**src/rtl/tl_pkg.sv**
```systemverilog
// Shared phase encodings, lamp patterns and phase-duration lookup for the
// parametrised traffic light.
package tl_pkg;

  typedef enum logic [2:0] {
    PH_LEFT    = 3'd0,
    PH_GREEN   = 3'd1,
    PH_YELLOW  = 3'd2,
    PH_RED     = 3'd3,
    PH_ALLSTOP = 3'd4
  } phase_e;

  localparam logic [3:0] LAMP_LEFT   = 4'b1001;
  localparam logic [3:0] LAMP_GREEN  = 4'b0100;
  localparam logic [3:0] LAMP_YELLOW = 4'b0010;
  localparam logic [3:0] LAMP_RED    = 4'b0001;

  // ALLSTOP and illegal encodings report 1 so the timer always has a sane limit.
  function automatic int phase_dur(input logic [2:0] ph, input int left_c,
                                   input int green_c, input int yellow_c,
                                   input int red_c);
    case (ph)
      3'd0:    return left_c;
      3'd1:    return green_c;
      3'd2:    return yellow_c;
      3'd3:    return red_c;
      default: return 1;
    endcase
  endfunction

endpackage

```
**src/rtl/tl_phase_timer.sv**
```systemverilog
// Per-phase cycle counter: counts 0..dur-1 and wraps, with a load port for
// restoring a saved position and a freeze port that holds the count.
module tl_phase_timer #(
  parameter int               CNT_W   = 5,
  parameter logic [CNT_W-1:0] RST_VAL = '0
) (
  input  logic             clk,
  input  logic             rst,
  input  logic             load,
  input  logic             freeze,
  input  logic [CNT_W-1:0] load_val,
  input  logic [CNT_W-1:0] dur,
  output logic [CNT_W-1:0] count,
  output logic             last
);

  assign last = (count >= dur - 1'b1);

  always_ff @(posedge clk) begin
    if (rst)         count <= RST_VAL;
    else if (load)   count <= load_val;
    else if (freeze) count <= count;
    else if (last)   count <= '0;
    else             count <= count + 1'b1;
  end

endmodule

```
**src/rtl/traffic_light_param.sv**
```systemverilog
// Single-approach traffic light with parametrised phase timing and emergency
// all-red preemption. Define TL_LEFT_PHASE_EN to include the LEFT phase.
module traffic_light_param
  import tl_pkg::*;
#(
  parameter int LEFT_CYC    = 5,
  parameter int GREEN_CYC   = 10,
  parameter int YELLOW_CYC  = 3,
  parameter int RED_CYC     = 18,
  parameter int START_PHASE = 0,
  parameter int START_COUNT = 0,
  parameter int CNT_W       = 5
) (
  input  logic       clk,
  input  logic       rst,
  input  logic       emergency,
  output logic [3:0] out,
  output logic [2:0] phase,
  output logic       preempted,
  output logic       cycle_done
);

`ifdef TL_LEFT_PHASE_EN
  localparam bit         LEFT_EN  = 1'b1;
  localparam logic [2:0] START_ST = 3'(START_PHASE);
`else
  localparam bit         LEFT_EN  = 1'b0;
  localparam logic [2:0] START_ST = (START_PHASE == 0) ? PH_GREEN : 3'(START_PHASE);
`endif
  localparam int START_DUR = phase_dur(START_ST, LEFT_CYC, GREEN_CYC, YELLOW_CYC, RED_CYC);

  if (LEFT_CYC < 1 || LEFT_CYC > (1 << CNT_W) || GREEN_CYC < 1 || GREEN_CYC > (1 << CNT_W) ||
      YELLOW_CYC < 1 || YELLOW_CYC > (1 << CNT_W) || RED_CYC < 1 || RED_CYC > (1 << CNT_W))
  begin : g_bad_dur
    $error("traffic_light_param: phase duration below 1 or too wide for CNT_W");
  end
  if (START_PHASE < 0 || START_PHASE > 3 || START_COUNT < 0 || START_COUNT >= START_DUR)
  begin : g_bad_start
    $error("traffic_light_param: START_PHASE/START_COUNT out of range");
  end

  logic [2:0]       state, state_nxt, succ;
  logic [1:0]       saved_state;
  logic [CNT_W-1:0] saved_count, count, load_val, dur;
  logic             load, freeze, save, last, legal;

  assign dur = CNT_W'(phase_dur(state, LEFT_CYC, GREEN_CYC, YELLOW_CYC, RED_CYC));

  tl_phase_timer #(.CNT_W(CNT_W), .RST_VAL(CNT_W'(START_COUNT))) u_timer (
    .clk(clk), .rst(rst), .load(load), .freeze(freeze),
    .load_val(load_val), .dur(dur), .count(count), .last(last)
  );

  always_ff @(posedge clk) begin
    if (rst) begin
      state       <= START_ST;
      saved_state <= '0;
      saved_count <= '0;
      cycle_done  <= 1'b0;
    end else begin
      state      <= state_nxt;
      cycle_done <= (state == PH_RED) && last && !emergency;
      if (save) begin
        saved_state <= state[1:0];
        saved_count <= count;
      end
    end
  end

  always_comb begin
    legal = (state == PH_GREEN) || (state == PH_YELLOW) || (state == PH_RED) ||
            (LEFT_EN && state == PH_LEFT);
    case (state)
      PH_LEFT:   succ = PH_GREEN;
      PH_GREEN:  succ = PH_YELLOW;
      PH_YELLOW: succ = PH_RED;
      default:   succ = LEFT_EN ? PH_LEFT : PH_GREEN;
    endcase
    state_nxt = state;
    load      = 1'b0;
    load_val  = '0;
    freeze    = 1'b0;
    save      = 1'b0;
    if (state == PH_ALLSTOP) begin
      // Resume at the interrupted count so that cycle is shown again.
      if (emergency) begin
        freeze = 1'b1;
      end else begin
        state_nxt = {1'b0, saved_state};
        load      = 1'b1;
        load_val  = saved_count;
      end
    end else if (!legal) begin
      state_nxt = PH_RED;
      load      = 1'b1;
    end else if (emergency) begin
      state_nxt = PH_ALLSTOP;
      freeze    = 1'b1;
      save      = 1'b1;
    end else if (last) begin
      state_nxt = succ;
    end
  end

  always_comb begin
    case (state)
      PH_LEFT:   out = LAMP_LEFT;
      PH_GREEN:  out = LAMP_GREEN;
      PH_YELLOW: out = LAMP_YELLOW;
      default:   out = LAMP_RED;
    endcase
    if (!LEFT_EN) out[3] = 1'b0;
    phase     = state;
    preempted = (state == PH_ALLSTOP);
  end

endmodule

```
**config.mk**
```make
export PLATFORM = asap7
export DESIGN_NAME = traffic_light_param
export DESIGN_NICKNAME = d
export VERILOG_FILES = /design/src/rtl/tl_pkg.sv /design/src/rtl/tl_phase_timer.sv /design/src/rtl/traffic_light_param.sv
export SDC_FILE = /design/constraint.sdc
export NUM_CORES = 1
export LEC_CHECK = 0
export ABC_AREA = 0
export BUFFER_PORTS_ARGS = -buffer_cell BUFx2_ASAP7_75t_R
export CORE_UTILIZATION = 35
export CORNER = BC
export CTS_CLUSTER_DIAMETER = 15
export CTS_CLUSTER_SIZE = 16
export DETAILED_ROUTE_END_ITERATION = 10
export PLACE_DENSITY_LB_ADDON = 0.15
export SYNTH_ARGS = -nofsm -noshare
export SYNTH_HDL_FRONTEND = slang
export SYNTH_SLANG_ARGS = --single-unit
```
**constraint.sdc**
```tcl
# times in ps, capacitances in fF
create_clock -name clk -period 220 [get_ports clk]
set_clock_uncertainty 15 [all_clocks]
set_input_delay 33 -clock clk [delete_from_list [all_inputs] [get_ports clk]]
set_output_delay 33 -clock clk [all_outputs]
set_load 5 [all_outputs]
```
Yosys cells after proc, flatten, opt, wreduce, memory -nomap -nowiden
Index checks and enable logic that the tools add are counted.
{"block": "classes", "n_addsub": 2, "n_eq_ne": 7, "n_lt_le_gt_ge": 1, "reduce_logical": 7, "mux": 20}
{"operator": "5-bit two-way mux", "count": 5}
{"operator": "5-bit case mux with 4 select lines", "count": 1}
{"operator": "3-bit two-way mux", "count": 5}
{"operator": "3-bit case mux with 3 select lines", "count": 1}
{"operator": "1-bit two-way mux", "count": 7}
{"operator": "3-bit by 2-bit == test with 1-bit output (second input constant)", "count": 2}
{"operator": "5-bit by 1-bit adder with 5-bit output (second input constant)", "count": 1}
{"operator": "5-bit greater-or-equal comparator", "count": 1}
{"operator": "5-bit by 1-bit subtractor with 5-bit output (second input constant)", "count": 1}
{"operator": "2-bit != test (second input constant)", "count": 2}
{"operator": "4-bit != test (second input constant)", "count": 1}
{"operator": "2-bit case mux with 2 select lines", "count": 1}
{"operator": "3-bit by 1-bit == test with 1-bit output (second input constant)", "count": 1}
{"operator": "3-bit == test (second input constant)", "count": 1}
{"operator": "3-bit zero test", "count": 1}
{"operator": "1-bit logical AND", "count": 2}
{"operator": "1-bit logical OR", "count": 2}
{"operator": "2-bit AND reduction", "count": 1}
{"operator": "1-bit zero test", "count": 1}
{"block": "word_totals", "wordCells": 42, "out_inout_bits": 9, "inputBits": 3, "reg_bits": 16}

Longest topological paths before layout
Gate-level depths: netlist of run 1.
{"block": "depth", "word_depth": 8, "mapped_depth": 7, "depth_no_buf": 5}

Cells and area by module
From an unflattened synthesis of run 1, not the netlist that was laid out.
{"block": "unflattened", "hier_cells": 135, "area_unflattened_um2": 15.819}
{"module": "traffic_light_param", "instances": 1, "seq_area_each_um2": 3.208, "cells_each": 77, "area_each_um2": 9.273}
{"module": "tl_phase_timer", "instances": 1, "seq_area_each_um2": 1.458, "cells_each": 58, "area_each_um2": 6.546}

Worst setup path after synthesis of run 1
No wires, ideal clock.
{"block": "synth_timing", "path_kind": "register -> register", "from": "reg state[0], in the netlist phase[0]", "to": "reg u_timer.count[1]", "period_less_slack_ps": 210.9, "n_path_buf": 1, "setup_ps": 15.2, "required_time_ps": 189.8, "arrival_ps": 180.6, "setup_slack_ps": 9.1, "stages_incl_launch_ff": 7, "cell_sequence": "DFFHQNx1 INVx2 AND4x1 OA211x2 BUFx6f OA222x2 OA211x2"}
{"block": "synth_between", "elab_chain_len": 7, "elab_cells_between_ends": 19, "classes_between": "add/sub (1); order compare (1); eq/ne (5); mux (9); reduce/logical (3)"}
{"item": "start: declaration", "line_no": "traffic_light_param.sv:42", "source": "logic [2:0] state, state_nxt, succ;"}
{"item": "start signal: assignment", "line_no": "traffic_light_param.sv:61", "source": "state <= state_nxt;"}
{"item": "3-bit by 2-bit == test with 1-bit output, or another cell as far along", "line_no": "tl_pkg.sv:22, traffic_light_param.sv:71"}
{"item": "5-bit case mux with 4 select lines", "line_no": "tl_pkg.sv:22", "source": "case (ph)"}
{"item": "5-bit by 1-bit subtractor with 5-bit output", "line_no": "tl_phase_timer.sv:17", "source": "assign last = (count >= dur - 1'b1);"}
{"item": "5-bit greater-or-equal comparator", "line_no": "tl_phase_timer.sv:17"}
{"item": "5-bit two-way mux", "line_no": "tl_phase_timer.sv:23", "source": "else if (last) count <= '0;"}
{"item": "5-bit two-way mux", "line_no": "tl_phase_timer.sv:22", "source": "else if (freeze) count <= count;"}
{"item": "5-bit two-way mux", "line_no": "tl_phase_timer.sv:21", "source": "else if (load) count <= load_val;"}
{"item": "end signal: assignment", "line_no": "tl_phase_timer.sv:21"}
{"item": "end signal: assignment", "line_no": "tl_phase_timer.sv:22"}
{"item": "end signal: assignment", "line_no": "tl_phase_timer.sv:24", "source": "else count <= count + 1'b1;"}
{"item": "end: declaration", "line_no": "tl_phase_timer.sv:13", "source": "output logic [CNT_W-1:0] count,"}
Several ways; a longest one is shown, not always the timed one. The select of a mux whose other input is x is not followed.
A chain may end at the register's enable or synchronous reset.

Worst setup path in the final report of run 1
{"block": "layout_timing", "from": "reg state[0], in the netlist phase[0]", "to": "out out[0]"}
{"block": "layout_between", "elab_chain_len": 2, "elab_cells_between_ends": 4, "classes_between": "eq/ne (2); mux (1); reduce/logical (1)"}
{"item": "3-bit by 2-bit == test with 1-bit output, or another cell as far along", "line_no": "traffic_light_param.sv:106", "source": "case (state)"}
{"item": "3-bit case mux with 3 select lines *", "line_no": "traffic_light_param.sv:106"}
{"item": "end: declaration", "line_no": "traffic_light_param.sv:17", "source": "output logic [3:0] out,"}
Every way passes the cells marked *; elsewhere a longest branch is shown, timed or not.

==> flow_metrics.env, run 1 <==
export IMPL_status="finished clean"
export IMPL_crit_path_end_kind="output port"
export IMPL_vias=1102
export IMPL_rows=24
export IMPL_worstSetupStartpointType="register"
export IMPL_cts_setup_buffers=0
export IMPL_holdBufCountCts=0
export IMPL_clk_latency_ps=33
export IMPL_gr_total_overflow=0
export IMPL_detail_route_wl_per_cell_um=1.57
export IMPL_io_buffers=10
export IMPL_r2r_cells=5
export IMPL_seqCellArea_um2=4.68
export IMPL_antenna_cells=0
export IMPL_via_per_inst=6.12
export IMPL_r2r_start="phase[0]"
export IMPL_grt_usage_pct=5.10
export IMPL_dp_cells=176
export IMPL_drv_cap=0
export IMPL_io_pins=12
export IMPL_postLayoutCellArea_um2=17.6
export IMPL_synthSimpleGateAreaFrac_pct=21.0
export IMPL_dp_hpwl_um=216
export IMPL_initial_core_util_pct=36.0
export IMPL_synth_area_um2=15.3
export IMPL_synth_compound_area_share_pct=36.6
export IMPL_worstHoldStart="rst"
export IMPL_hold_depth=2
export IMPL_preCtsSetupSlack_ps=15.6
export IMPL_numCtsBuffers=3
export IMPL_post_cts_resized=0
export IMPL_synth_warnings=1
export IMPL_p_per_area_nw_per_um2=35700
export IMPL_grt_pass1_vias=1062
export IMPL_clkSinkCount=16
export IMPL_drive_above_1_share_pct=47.7
export IMPL_synth_nets=122
export IMPL_critical_path_class="register to output port"
export IMPL_die_h_um=8.60
export IMPL_netlist_instances=119
export IMPL_worstPathMaxFanout=10
export IMPL_grt_pass1_wl_um=486
export IMPL_synth_comb_area_leader="compound AO/OA/AOI/OAI gates"
export IMPL_timing_final_ws_setup_ps=6.95
export IMPL_fin_crit_sh_pct=96.8
export IMPL_clockBufferDepth=2
export IMPL_syn2layout_area_growth_pct=15.2
export IMPL_dieArea_um2=74.0
export IMPL_whs_endpoint="u_timer.count[4]"
export IMPL_grt_max_degree=12
export IMPL_multi_input_area_um2=8.92
export IMPL_core_um2=42.3
export IMPL_cp_slowest_stage_delay_ps=50
export IMPL_yosys_register_bits=16
export IMPL_drc=0
export IMPL_routed_wl_um=282
export IMPL_static_leakage_power_nw=10.5
export IMPL_clk_pin_slew_ps=21
export IMPL_ys_types=33
export IMPL_rr_endpoint="u_timer.count[1]"
export IMPL_nets=136
export IMPL_layout_commonest_cell="DFFHQNx1"
export IMPL_worst_pin_slew_ps=42.3
export IMPL_fmax_mhz=4690
export IMPL_cp_arrival_ps=165
export IMPL_fillerInstances=215
export IMPL_ant_nets=0
export IMPL_crit_family="flip-flops"
export IMPL_syn_area_per_cell_um2=0.128
export IMPL_final_core_util_pct=41.5
export IMPL_cts_tree="done"
export IMPL_final_cell_mix="15 x DFFHQNx1, 13 x BUFx2, 12 x INVx1, 10 x OA21x2"
export IMPL_cp_required_ps=172
export IMPL_worst_path_buf_inv=2
export IMPL_fin_tns_setup_ps=0
export IMPL_cp_slowest_cell="DFFHQNx1"
export IMPL_drt_first_pass_iters=3
export IMPL_hold_violations=0
export IMPL_die_w_um=8.60
export IMPL_r2r_slack_ps=19
export IMPL_htree_levels=1
export IMPL_finalSetupViolCount=0
export IMPL_synthAdderAreaFrac_pct=0.860
export IMPL_crit_chain="INVx2 -> AND3x1 -> NOR2x1 -> BUFx2"
export IMPL_first_iter_violations=61
export IMPL_hold_class="primary input to register"
export IMPL_peakVddDrop_uv=5250
export IMPL_synth_xor_area_share_pct=0
export IMPL_cts_root_buffer="BUFx2"
export IMPL_yosysSeqAreaShare_pct=30.6
export IMPL_fin_hold_ws_ps=1.84
export IMPL_slew_headroom_pct=86.8
export IMPL_total_power_mw=0.628
export IMPL_final_max_slew_viol_count=0
export IMPL_place_area_um2=17.2
export IMPL_rsz0062_at_grt="no"
export IMPL_place_congestion=0.480
export IMPL_min_period_ps=213
export IMPL_fin_cells=180
flip-flops by register name (all words and copies together), names as in the netlist:
name           cells
saved_count        5
u_timer.count      5
phase              3
cycle_done         1
saved_state        2
layer usage:
layer / wire length (um) / track usage [%] / share of wire, %
M6: 0 / 0 / 0
M5: 9 / 1.78 / 3.2
M3: 136 / 9.45 / 48
M4: 14 / 1.54 / 5.0
M2: 122 / 12.0 / 43
M7: 0 / 0 / 0
where the power goes:
part           internal [mW]  total, mW  switching [mW]
registers              0.160      0.189          0.0289
clock network         0.0294     0.0662          0.0368
logic                  0.166      0.373           0.207
kinds of logic after synthesis:
| kind of cell | after synthesis |
|---|---|
| other cells | 1 |
| compound gates | 42 |
| fa+ha+maj | 1 |
| simple gates | 35 |
| buf+inv | 24 |
| flops | 16 |
final cells by class:
class | count | share of cell area [%]
multi-input cells | 78 | 50.8
flip-flops and latches | 16 | 26.6
repair buffers | 19 | 8.63
well taps | 48 | 7.97
inverters | 14 | 3.82
clock buffers | 4 | 1.91
tie cells | 1 | 0.249
cells in the mapped netlist, drive strengths merged:
library cell / number / area, um^2
TIELO: 1 / 0.0437
AOI221: 3 / 0.612
NAND2: 8 / 0.700
OA222: 1 / 0.175
OR2: 1 / 0.117
AO221: 2 / 0.292
AO22: 1 / 0.131
OAI21: 5 / 0.583
AO31: 2 / 0.467
AO32: 1 / 0.117
AND4: 3 / 0.306
OA22: 2 / 0.292
AND5: 1 / 0.117
AO211: 1 / 0.233
DFFHQN: 16 / 4.67
INV: 14 / 0.671
OA21: 10 / 1.02
AND2: 8 / 0.700
OR3: 3 / 0.292
MAJ: 1 / 0.131
BUF: 10 / 0.948
AO21: 3 / 0.262
OR4: 1 / 0.102
AOI211: 2 / 0.350
AND3: 5 / 0.437
OA211: 9 / 1.05
NOR2: 5 / 0.437
worst max path at each step:
stage,from,endpoint,slack (ps),cells past startpoint
finish,phase[0],out[0],7,4
global route,phase[0],out[0],0.01,4
floorplan,phase[0],u_timer.count[1],9,6
CTS,phase[2],preempted,2,3
global placement,phase[2],u_timer.count[1],17,5
detailed placement,phase[2],u_timer.count[1],16,5
Note: power is estimated with default switching activity, not from simulation.
==> run 2, diff against run 1 <==
--- a/config.mk
+++ b/config.mk
@@ -12,7 +12,6 @@
 export CTS_CLUSTER_DIAMETER = 15
 export CTS_CLUSTER_SIZE = 16
 export DETAILED_ROUTE_END_ITERATION = 10
-export PLACE_DENSITY_LB_ADDON = 0.15
 export SYNTH_ARGS = -nofsm -noshare
 export SYNTH_HDL_FRONTEND = slang
 export SYNTH_SLANG_ARGS = --single-unit
==> run 2 against run 1 <==
Wire length fell by 0.71%; first-iteration DRC count fell by 62%; clock-buffer cell count did not move; critical path type unchanged; cell area did not move; flip-flop and latch count did not move; worst setup slack got worse by 1.1 ps.
==> flow_metrics.env, run 2 (synthesis gave the netlist of run 1 again) <==
export IMPL_status="finished clean"
export IMPL_finalSetupViolCount=0
export IMPL_critical_path_class="register to output port"
export IMPL_worstPathMaxFanout=10
export IMPL_rows=24
export IMPL_detail_route_wl_per_cell_um=1.56
export IMPL_postLayoutCellArea_um2=17.6
export IMPL_place_area_um2=17.2
export IMPL_io_buffers=10
export IMPL_numCtsBuffers=3
export IMPL_via_per_inst=6.26
export IMPL_holdBufCountCts=0
export IMPL_worst_pin_slew_ps=42.1
export IMPL_place_congestion=0.483
export IMPL_dieArea_um2=74.0
export IMPL_grt_usage_pct=4.90
export IMPL_layout_commonest_cell="DFFHQNx1"
export IMPL_syn2layout_area_growth_pct=15.2
export IMPL_drive_above_1_share_pct=47.7
export IMPL_slew_headroom_pct=86.9
export IMPL_hold_violations=0
export IMPL_ant_nets=0
export IMPL_grt_max_degree=12
export IMPL_fin_crit_sh_pct=97.3
export IMPL_drv_cap=0
export IMPL_io_pins=12
export IMPL_dp_hpwl_um=214
export IMPL_first_iter_violations=23
export IMPL_clkSinkCount=16
export IMPL_fmax_mhz=4670
export IMPL_drc=0
export IMPL_core_um2=42.3
export IMPL_cts_tree="done"
export IMPL_cts_root_buffer="BUFx2"
export IMPL_die_h_um=8.60
export IMPL_clk_pin_slew_ps=22
export IMPL_p_per_area_nw_per_um2=35900
export IMPL_post_cts_resized=0
export IMPL_final_max_slew_viol_count=0
export IMPL_htree_levels=1
export IMPL_antenna_cells=0
export IMPL_grt_pass1_wl_um=469
export IMPL_cts_setup_buffers=0
export IMPL_die_w_um=8.60
export IMPL_drt_first_pass_iters=3
export IMPL_nets=136
export IMPL_rsz0062_at_grt="no"
export IMPL_grt_pass1_vias=1013
export IMPL_clockBufferDepth=2
export IMPL_min_period_ps=214
export IMPL_cp_arrival_ps=166
export IMPL_worstSetupStartpointType="register"
export IMPL_total_power_mw=0.630
export IMPL_initial_core_util_pct=36.0
export IMPL_hold_class="primary input to register"
export IMPL_clk_latency_ps=33
export IMPL_gr_total_overflow=0
export IMPL_final_cell_mix="15 x DFFHQNx1, 13 x BUFx2, 12 x INVx1, 10 x OA21x2"
export IMPL_crit_path_end_kind="output port"
export IMPL_vias=1126
export IMPL_peakVddDrop_uv=4500
export IMPL_fin_tns_setup_ps=0
export IMPL_cp_required_ps=172
export IMPL_static_leakage_power_nw=10.5
export IMPL_routed_wl_um=280
## run 2: per-layer routing
| layer | GRT usage, % | routed length [um] |
|---|---|---|
| M2 | 11.0 | 117 |
| M6 | 0 | 0 |
| M7 | 0 | 0 |
| M5 | 2.87 | 12 |
| M3 | 9.28 | 137 |
| M4 | 0.658 | 12 |
## run 2: path summary, 6_finish.rpt
| check | start | to | slack, ps | cells after the start |
|---|---|---|---|---|
| setup / recovery | phase[0] | out[0] | 6 | 4 |
| setup reg to reg | phase[0] | u_timer.count[1] | 18 | 5 |
| hold reg to reg | saved_state[1] | saved_state[1] | 34 | 2 |
| hold / removal | rst | u_timer.count[4] | 1 | 2 |
## run 2: worst max-delay path, stage by stage, from the launching register on
cell and delay [ps]:
DFFHQNx1 50, INVx2 23, AND3x1 28, NOR2x1 10
BUFx2 20
## run 2: layout make-up
cell class,instances,area [um^2]
fillers,226,24.8
multi-input cells,78,8.92
flip-flops and latches,16,4.68
repair buffers,19,1.52
well taps,48,1.40
inverters,14,0.671
clock buffers,4,0.335
tie cells,1,0.0437
## run 2: through the flow
stage,util [%],instances,hold WS (ps),setup WS (ps)
CTS,41.5,180,0.410,2.03
floorplan,-,119,30.4,9.14
detailed placement,40.7,176,33.4,15.9
finish,41.5,180,0.953,5.89
global placement,40.7,176,32.0,17.3
global route,41.5,180,0.435,0.617
## run 2: power by group
| group | switching, mW | internal, mW |
|---|---|---|
| clock network | 0.0380 | 0.0294 |
| registers | 0.0287 | 0.160 |
| logic | 0.209 | 0.166 |
